===== config.mk =====
export PLATFORM = asap7
export DESIGN_NAME = dmem_arbiter
export DESIGN_NICKNAME = d
export VERILOG_FILES = /design/src/rtl/dmem_arbiter.sv
export SDC_FILE = /design/constraint.sdc
export NUM_CORES = 1
export LEC_CHECK = 0
export BUFFER_PORTS_ARGS = -buffer_cell BUFx4_ASAP7_75t_R
export CAP_MARGIN = 20
export CELL_PAD_IN_SITES_DETAIL_PLACEMENT = 1
export CELL_PAD_IN_SITES_GLOBAL_PLACEMENT = 2
export CORE_ASPECT_RATIO = 1.25
export CORE_UTILIZATION = 24
export CORNER = TC
export DETAILED_ROUTE_END_ITERATION = 7
export MAX_ROUTING_LAYER = M5
export PLACE_DENSITY = 0.88
export SKIP_CTS_REPAIR_TIMING = 1
export SYNTH_ARGS = -nofsm -noshare
export SYNTH_HDL_FRONTEND = slang
export SYNTH_SLANG_ARGS = --single-unit

===== constraint.sdc =====
# times in ps, capacitances in fF
create_clock -name clock -period 315 [get_ports clock]
set_clock_uncertainty 20 [all_clocks]
set_input_delay 63 -clock clock [delete_from_list [all_inputs] [get_ports clock]]
set_output_delay 63 -clock clock [all_outputs]
set_load 3 [all_outputs]

===== src/rtl/dmem_arbiter.sv =====
`default_nettype none
// ============================================================================
// Module : dmem_arbiter
// Desc   : Shares the data memory between the CPU (priority) and a host port,
//          with a bounded-wait slot for the host and a CPU stall counter.
// Rev    : 1.0  initial release
// ============================================================================
module dmem_arbiter #(
  parameter int AW            = 8,
  parameter int DW            = 16,
  parameter int HOST_MAX_WAIT = 4
) (
  input  logic          clock,
  input  logic          reset,
  input  logic          cpu_req,
  input  logic          cpu_we,
  input  logic [AW-1:0] cpu_addr,
  input  logic [DW-1:0] cpu_wdata,
  output logic [DW-1:0] cpu_rdata,
  output logic          cpu_stall,
  input  logic          host_req,
  input  logic          host_we,
  input  logic [AW-1:0] host_addr,
  input  logic [DW-1:0] host_wdata,
  output logic [DW-1:0] host_rdata,
  output logic          host_ack,
  output logic [AW-1:0] mem_addr,
  output logic          mem_we,
  output logic [DW-1:0] mem_wdata,
  input  logic [DW-1:0] mem_rdata,
  output logic [15:0]   stall_cnt
);

  localparam logic [3:0] c_MAX_WAIT = 4'(HOST_MAX_WAIT);

  logic [3:0]    r_wait_cnt;
  logic          r_ack_q;
  logic [DW-1:0] r_host_rdata;
  logic [15:0]   r_stall_cnt;

  logic w_host_ok;
  logic w_force;
  logic w_grant_host;
  logic w_grant_cpu;
  logic w_cpu_stall;

  // The ack cycle blocks a new host grant, capping the host at one
  // transaction every two cycles.
  always_comb begin
    w_host_ok    = host_req & ~r_ack_q;
    w_force      = w_host_ok & (r_wait_cnt == c_MAX_WAIT);
    w_grant_host = w_host_ok & (~cpu_req | w_force);
    w_grant_cpu  = cpu_req & ~w_grant_host;
    w_cpu_stall  = cpu_req & w_grant_host;
  end

  always_comb begin
    mem_addr  = cpu_addr;
    mem_wdata = cpu_wdata;
    mem_we    = cpu_we & w_grant_cpu;
    if (w_grant_host) begin
      mem_addr  = host_addr;
      mem_wdata = host_wdata;
      mem_we    = host_we;
    end
    // Reset overrides the strobes combinationally so nothing leaks mid-cycle.
    mem_we    = mem_we & reset;
  end

  assign cpu_rdata  = mem_rdata;
  assign cpu_stall  = w_cpu_stall & reset;
  assign host_ack   = r_ack_q & reset;
  assign host_rdata = r_host_rdata;
  assign stall_cnt  = r_stall_cnt;

  always_ff @(posedge clock or negedge reset) begin
    if (!reset) begin
      r_wait_cnt   <= 4'd0;
      r_ack_q      <= 1'b0;
      r_host_rdata <= '0;
      r_stall_cnt  <= 16'd0;
    end else begin
      r_ack_q <= w_grant_host;
      if (w_grant_host) begin
        r_host_rdata <= mem_rdata;
      end

      if (!host_req || w_grant_host) begin
        r_wait_cnt <= 4'd0;
      end else if (w_host_ok && (r_wait_cnt != c_MAX_WAIT)) begin
        r_wait_cnt <= r_wait_cnt + 4'd1;
      end

      if (w_cpu_stall && (r_stall_cnt != 16'hFFFF)) begin
        r_stall_cnt <= r_stall_cnt + 16'd1;
      end
    end
  end

endmodule
`default_nettype wire


==> results_dict.tcl, run 1 <==
set metrics [dict create \
    status "finished with violations" \
    violations "negative setup slack" \
    clk_latency_ps 56 \
    power_w 0.000338 \
    nets 511 \
    synthArstFlopShare 1.00 \
    critPathLaunchType "register" \
    initial_utilization 0.246 \
    synthCells 252 \
    grt_overflow_total 0 \
    critPathKind "reg -> out" \
    r2r.worst_path.cells 6 \
    finalCoreUtilization 0.407 \
    syn_area_per_cell_sq_um 0.127 \
    cts_root_buf "BUFx4" \
    io_buffer_count 144 \
    relSlewSlack 0.695 \
    period_share 1.24 \
    placed_area_sq_um 51.6 \
    reg2reg_slack_ps 2 \
    ys.flop_type "DFFASRHQNx1" \
    cts_max_level 2 \
    post-synth-top-count-cell "AND2x2" \
    hold_class "in -> async" \
    yosysTopAreaCell "DFFASRHQNx1" \
    ant_nets 0 \
    io_pins 145 \
    row_count 47 \
    ys_seq_elements 37 \
    gp_congestion 0.638 \
    cts_sinks 37 \
    cap_violations 0 \
    clkTransAtPathRegs_ps 23 \
    synth_area_sq_um 32.0 \
    cts_buffers 5 \
    vias_per_cell 5.36 \
    core-area_sq_um 130 \
    fin_area_sq_um 53.0 \
    track_usage 0.0823 \
    ir_drop_v 0.00236 \
    cts_tree "done" \
    clk_path_buf_depth 2 \
    ys_types 22 \
    syn2layout_area_growth_pct 65.5 \
    fmax_mhz 2550 \
    p_leak_nw 50.1 \
    seq_area_frac_synth 0.438 \
    yosys_warnings 1 \
    reg2reg_from "stall_cnt[3]" \
    layout-drive-gt1-share 0.615 \
    timing.rr.end "stall_cnt[13]" \
    synth_common_cells "45 x AND2x2, 43 x AO21x1, 40 x INVx1" \
    layout_setup_ws_ps -76.9 \
    drt_first_pass_iters 2 \
    dp_hpwl_microns 808 \
    synth_top_cells_by_area "DFFASRHQNx1 44%, AND2x2 12%, AO21x1 12%, BUFx2 5.5%, INVx1 5.5%" \
    hold_viol_final 0 \
    multi_input_area_sq_um 14.7 \
    rsz0062_at_grt "true" \
    synth_top_area_frac 0.438 \
    vias 2872 \
    die_h_microns 14.9 \
    grt_pass1_wl_mm 1.47 \
    dieArea_sq_um 184 \
    first_iter_violations 63 \
    cp.required_ps 232 \
    critPathArrivalTime_ps 309 \
    tightestPinTransition_ps 97.5 \
    slew_violations 0 \
    power_density_nw_per_um2 6380 \
    die_w_microns 12.3 \
    end_kind "output pin" \
    wirelength_microns 951 \
    grt_pass1_vias 3059 \
    n_fill_cell 857 \
    routedWlPerCell_microns 1.77 \
    final-seq-area_sq_um 14.0 \
    antenna_cells 0 \
    setup_violations 26 \
    crit_fanout 40 \
    fin_crit_ps 392 \
    route.detailed.drc 0 \
    grt_max_degree 41 \
]
[per-stage QoR]
stage               hold slack (ps)  instances  worst slack (ps)  TNS (ps)
finish                         23.8        536             -76.9     -1872
global route                   23.5        536             -85.0     -2118
CTS                           -18.1        531             -85.3     -2302
global placement               46.3        523             -19.9      -577
floorplan                      21.8        288             -3.47     -64.6
detailed placement             46.9        523             -20.6      -599
[cell usage in the layout, fill, tap and decap left out]
cell type    netlist  final
AO21x2             0     25
XNOR2x1            1      1
AND2x4             0      1
AND4x1             3      3
INVx3              0      1
AND3x1             3      3
DFFASRHQNx1       37     37
INVx1             40     39
OR5x1              3      3
AOI21x1            1      1
OR3x1             11     11
INVx5              0      1
BUFx3              1     24
BUFx6f             1      1
BUFx2             24      3
AO21x1            43     18
OA21x2             7      7
AND2x2            45     44
OR2x2              3      3
BUFx8              0      1
OAI21x1            4      4
BUFx4              0    149
AND5x1             1      1
TIEHIx1            1     37
BUFx10             0      1
NAND2x1            2      2
NOR2x2             0      1
NOR2x1             6      5
OR4x1              5      5
XNOR2x2           10     10
[kinds of logic after synthesis]
family | synth area share
AND/OR/NAND/NOR | 0.231
flip-flops | 0.438
AO/OA/AOI/OAI | 0.158
XOR/XNOR | 0.0555
other | 0.00136
buffers and inverters | 0.116
[routing by layer]
layer / global-route usage / wire [microns]
M2: 0.118 / 332
M3: 0.115 / 410
M4: 0.0611 / 173
M5: 0.0197 / 35
M6: - / 0
M7: - / 0
[power by group]
group	internal [W]	switching, W
Combinational	0.0000754	0.0000588
Sequential	0.000112	0.00000326
Clock	0.0000437	0.0000455
Total	0.000231	0.000108
[flip-flops by register name, summed over array words and instances (netlist names)]
name	flops
stall_cnt	16
r_ack_q	1
host_rdata	16
r_wait_cnt	4
[area by class of cell]
| type | instances | share of cell area |
|---|---|---|
| repair buffers | 172 | 0.326 |
| multi-input cells | 148 | 0.278 |
| flip-flops and latches | 37 | 0.264 |
| well taps | 94 | 0.0517 |
| inverters | 40 | 0.0341 |
| tie cells | 37 | 0.0305 |
| clock buffers | 7 | 0.0143 |
| clock inverters | 1 | 0.00137 |
[how the worst max path moves through the flow]
stage	from	end	slack, ps	cells past startpoint
after global placement	r_wait_cnt[0]	mem_addr[7]	-20	7
after CTS	r_wait_cnt[0]	mem_wdata[15]	-85	7
final	r_wait_cnt[0]	mem_wdata[7]	-77	6
after global routing	r_wait_cnt[1]	mem_wdata[7]	-85	7
after detailed placement	r_wait_cnt[0]	mem_wdata[15]	-21	7
after floorplan	r_wait_cnt[0]	mem_we	-3	7
[critical path, cell delays in order (launching register included)]
cell         delay [ps]
DFFASRHQNx1          64
NAND2x1              14
OR3x1                32
AO21x2               36
BUFx10               34
AO21x2               33
BUFx4                28
(Power assumes the default switching activity.)
==> inputs of run 2 (changes only) <==
Settings changed: GPL_TIMING_DRIVEN set to 0.
==> results_dict.tcl, run 2 (synthesis gave the netlist of run 1 again) <==
set metrics [dict create \
    layout_setup_ws_ps -90.7 \
    status "finished with violations" \
    setup_violations 34 \
    tightestPinTransition_ps 98.3 \
    io_pins 145 \
    end_kind "output pin" \
    grt_overflow_total 0 \
    cts_buffers 5 \
    fin_area_sq_um 57.2 \
    initial_utilization 0.246 \
    cp.required_ps 232 \
    cts_root_buf "BUFx4" \
    grt_max_degree 41 \
    vias_per_cell 5.19 \
    p_int_w 0.000258 \
    drt_first_pass_iters 2 \
    gp_congestion 0.620 \
    final-seq-area_sq_um 14.0 \
    layout-drive-gt1-share 0.640 \
    fin_crit_ps 406 \
    cts_tree "done" \
    cts_max_level 2 \
    mostFrequentLayoutCells "124 x BUFx4, 39 x INVx1, 37 x DFFASRHQNx1, 37 x TIEHIx1, 33 x BUFx6f" \
    ir_drop_v 0.00280 \
    cap_violations 0 \
    seqPwrFrac 0.309 \
    route.detailed.drc 0 \
    track_usage 0.0835 \
    routedWlPerCell_microns 1.77 \
    finalCoreUtilization 0.439 \
    violations "negative setup slack" \
    crit_fanout 6 \
    dieArea_sq_um 184 \
    p_leak_nw 56.9 \
    first_iter_violations 31 \
    multi_input_area_sq_um 15.7 \
    io_buffer_count 144 \
    hold_viol_final 0 \
    placed_area_sq_um 51.7 \
    die_h_microns 14.9 \
    critPathArrivalTime_ps 323 \
    cts_sinks 37 \
    rsz0062_at_grt "true" \
    core-area_sq_um 130 \
    clockPowerShare 0.282 \
    power_w 0.000372 \
    ant_nets 0 \
    syn2layout_area_growth_pct 78.4 \
    mostFrequentLayoutCell "BUFx4" \
    wirelength_microns 988 \
    relSlewSlack 0.693 \
    final_cells 558 \
    power_density_nw_per_um2 6510 \
    n_fill_cell 878 \
    die_w_microns 12.3 \
    vias 2898 \
    hold_depth 2 \
    critPathKind "reg -> out" \
    critPathLaunchType "register" \
    nets 533 \
    period_share 1.29 \
    combPwrFrac 0.410 \
    slew_violations 0 \
    dp_hpwl_microns 789 \
    fin_hold_ws_ps 13.5 \
    fmax_mhz 2460 \
    clk_latency_ps 56 \
    hold_class "in -> reg" \
    clk_path_buf_depth 2 \
    p_sw_frac 0.306 \
    antenna_cells 0 \
    row_count 47 \
    clkTransAtPathRegs_ps 22 \
    dp_cells 526 \
    grt_pass1_vias 3062 \
    p_sw_w 0.000114 \
    grt_pass1_wl_mm 1.50 \
    r2r.worst_path.cells 5 \
]
[run 2: changes by cell type in the layout (fill, tap and decap cells not counted), sizes merged]
cell,delta
BUF,+22
[run 2: power groups by stage]
| stage | combinational (W) | clock, W | sequential, W |
|---|---|---|---|
| 2_1_floorplan | 0.0000679 | 0 | 0.000118 |
| 3_3_place_gp | 0.000137 | 0 | 0.000118 |
| 3_5_place_dp | 0.000137 | 0 | 0.000118 |
| 4_1_cts | 0.000138 | 0.000108 | 0.000115 |
| 5_1_grt | 0.000160 | 0.000112 | 0.000115 |
| 6_report | 0.000153 | 0.000105 | 0.000115 |
[run 2: worst max-delay path, cell delays in order (launching register included)]
cell         delay (ps)
DFFASRHQNx1          73
NAND2x1              23
OR3x1                26
AO21x2               37
INVx4                18
BUFx6f               22
AND2x2               20
AO21x2               26
BUFx6f               18
[run 2: metal layers]
layer,wire length (microns),up-vias,global-route usage
M6,0,0,-
M2,320,1465,0.115
M1,-,1169,-
M7,0,-,-
M5,36,0,0.0195
M3,439,217,0.116
M4,192,47,0.0690
[run 2: area by class of cell]
type / instances / share of cell area
repair buffers: 168 / 0.317
tie cells: 37 / 0.0283
inverters: 40 / 0.0314
plain buffers: 25 / 0.0375
multi-input cells: 148 / 0.274
flip-flops and latches: 37 / 0.245
well taps: 94 / 0.0479
clock buffers: 8 / 0.0173
repair inverters: 1 / 0.00102
[run 2: worst paths after layout]
| check | endpoint | slack [ps] | start |
|---|---|---|---|
| worst max-delay path | mem_wdata[7] | -91 | r_wait_cnt[0] |
| worst min-delay path | r_wait_cnt[2] | 14 | host_req |
| worst max register to register | stall_cnt[14] | -7 | stall_cnt[3] |
| worst min register to register | stall_cnt[11] | 44 | stall_cnt[11] |
| max in group asynchronous | host_rdata[4] | 230 | reset |
| min in group asynchronous | stall_cnt[4] | 15 | reset |
[run 2: stage by stage]
stage / worst slack, ps / TNS, ps
after global placement: -44.8 / -1137
after global routing: -104 / -2700
final: -90.7 / -2269
after floorplan: -3.47 / -64.6
after detailed placement: -46.6 / -1166
after CTS: -113 / -2879
==> inputs of run 3 (changes only) <==
Settings changed: ABC_AREA set to 1, CORE_UTILIZATION 24 to 25, CTS_BUF_LIST set to BUFx8_ASAP7_75t_R.
==> results_dict.tcl, run 3 <==
set metrics [dict create \
    status "finished with violations" \
    violations "negative setup slack" \
    clk_path_buf_depth 2 \
    yosysTopAreaCell "DFFASRHQNx1" \
    mostFrequentLayoutCell "BUFx4" \
    grt_pass1_wl_mm 1.67 \
    p_sw_frac 0.323 \
    critPathLaunchType "register" \
    layout_setup_ws_ps -53.1 \
    placed_area_sq_um 55.4 \
    syn_area_per_cell_sq_um 0.124 \
    power_density_nw_per_um2 6150 \
    row_count 49 \
    ys_types 23 \
    post-synth-top-count-cell "INVx1" \
    p_sw_w 0.000117 \
    grt_pass1_vias 3436 \
    timing.rr.end "stall_cnt[0]" \
    n_fill_cell 936 \
    dp_cells 570 \
    ys.flop_type "DFFASRHQNx1" \
    p_leak_nw 52.2 \
    cp.required_ps 232 \
    track_usage 0.0860 \
    core-area_sq_um 142 \
    io_buffer_count 144 \
    period_share 1.17 \
    p_int_w 0.000245 \
    cts_sinks 37 \
    dpl_worst_slack_ps -45.6 \
    slew_violations 0 \
    ir_drop_v 0.00258 \
    crit_fanout 7 \
    synth_top_area_frac 0.386 \
    routedWlPerCell_microns 1.85 \
    clkTransAtPathRegs_ps 15 \
    initial_utilization 0.255 \
    antenna_cells 0 \
    synthArstFlopShare 1.00 \
    final_cells 595 \
    mostFrequentLayoutCells "135 x BUFx4, 43 x INVx1, 42 x AO21x1" \
    layout-drive-gt1-share 0.451 \
    finalCoreUtilization 0.414 \
    vias 3255 \
    first_iter_violations 37 \
    grt_max_degree 41 \
    gp_congestion 0.632 \
    cts_buffers 5 \
    wirelength_mm 1.10 \
    die_h_microns 15.5 \
    rsz0062_at_grt "true" \
    fin_crit_ps 368 \
    route.detailed.drc 0 \
    dp_hpwl_microns 883 \
    setup_violations 26 \
    io_pins 145 \
    vias_per_cell 5.47 \
    grt_overflow_total 0 \
    synthCells 292 \
    yosys_warnings 1 \
    synth_common_cells "44 x INVx1, 43 x AO21x1, 41 x AND3x1" \
    nets 568 \
    cts_root_buf "BUFx8" \
    cts_tree "done" \
    r2r.worst_path.cells 7 \
    drt_first_pass_iters 2 \
    tightestPinTransition_ps 107 \
    cts_max_level 2 \
    synth_area_sq_um 36.3 \
    critPathArrivalTime_ps 285 \
    clk_latency_ps 48 \
    fin_area_sq_um 58.9 \
    hold_viol_final 0 \
    end_kind "output pin" \
    cap_violations 0 \
    combPwrFrac 0.413 \
    hold_class "in -> async" \
    seq_area_frac_synth 0.386 \
    critPathKind "reg -> out" \
    critPathLaunch "r_wait_cnt[0]" \
    dieArea_sq_um 198 \
    synth_top_cells_by_area "DFFASRHQNx1 39%, AO21x1 10%, AND3x1 9.9%, XOR2x2 6.6%, NAND2x1 6.0%" \
    fmax_mhz 2720 \
    ys_seq_elements 37 \
    seqPwrFrac 0.309 \
    reg2reg_slack_ps 17 \
    clockPowerShare 0.278 \
    fin_hold_ws_ps 10.0 \
    ant_nets 0 \
    syn2layout_area_growth_pct 62.2 \
    die_w_microns 12.8 \
    relSlewSlack 0.666 \
    reg2reg_from "stall_cnt[0]" \
]
## run 3: changes by cell type in the layout (fill, tap and decap cells not counted), moves of 8 or more
cell / delta
AND2x4: -14
OAI21x1: +13
XOR2x2: +15
OR3x1: -8
AND2x2: -27
AO21x2: -24
XNOR2x2: -9
BUFx6f: -21
NAND2x1: +24
BUFx4: +11
AND3x1: +38
NOR2x1: +14
AO21x1: +24
## run 3: power groups by stage
stage | clock network, W | logic, W | registers, W
floorplan | 0 | 0.0000688 | 0.000114
global placement | 0 | 0.000139 | 0.000114
detailed placement | 0 | 0.000140 | 0.000114
CTS | 0.000104 | 0.000140 | 0.000112
global route | 0.000108 | 0.000156 | 0.000112
finish | 0.000101 | 0.000150 | 0.000112
## run 3: metal layers
| layer | up-vias | wire length, microns | GRT usage | part of all wire |
|---|---|---|---|---|
| M5 | 0 | 39 | 0.0205 | 0.036 |
| M3 | 240 | 516 | 0.129 | 0.47 |
| M4 | 49 | 179 | 0.0576 | 0.16 |
| M2 | 1675 | 362 | 0.119 | 0.33 |
| M1 | 1291 | - | - | - |
| M6 | 0 | 0 | - | 0 |
| M7 | - | 0 | - | 0 |
## run 3: per-stage QoR
stage          TNS [ps]  total power, W
2_1_floorplan     -28.3        0.000182
3_3_place_gp      -1005        0.000253
3_5_place_dp      -1027        0.000254
4_1_cts           -2398        0.000356
5_1_grt           -1522        0.000377
6_report          -1260        0.000362
## run 3: kinds of logic (layout without fill, tap and decap cells)
logic type	Yosys count	after routing	share of synthesized area
buffers and inverters	76	243	0.118
AND/OR/NAND/NOR	100	102	0.259
XOR/XNOR	16	16	0.0707
other	1	37	0.00120
AO/OA/AOI/OAI	62	62	0.165
flip-flops	37	37	0.386
## run 3: how the worst max path moves through the flow
stage / end / cells after the start
final: mem_addr[3] / 6
after global routing: mem_addr[4] / 6
after CTS: mem_wdata[5] / 6
after detailed placement: mem_wdata[5] / 6
after global placement: mem_wdata[5] / 6
after floorplan: mem_addr[7] / 5
## run 3: final cells by class
cell class	instances	area, sq um	area share
inverter	45	2.00	0.0339
clock inverter	1	0.0583	0.000990
multi-input combinational	180	18.3	0.310
clock buffer	5	0.875	0.0149
sequential	37	14.0	0.238
timing repair buffer	161	16.6	0.282
tie	37	1.62	0.0275
tap	98	2.86	0.0485
buffer	31	2.60	0.0441
## run 3: critical path: stages (launching register included)
cell and delay, ps:
DFFASRHQNx1 63, AND2x2 30, AO21x2 39, NAND2x1 33
BUFx6f 26, AO21x1 19, BUFx4 26
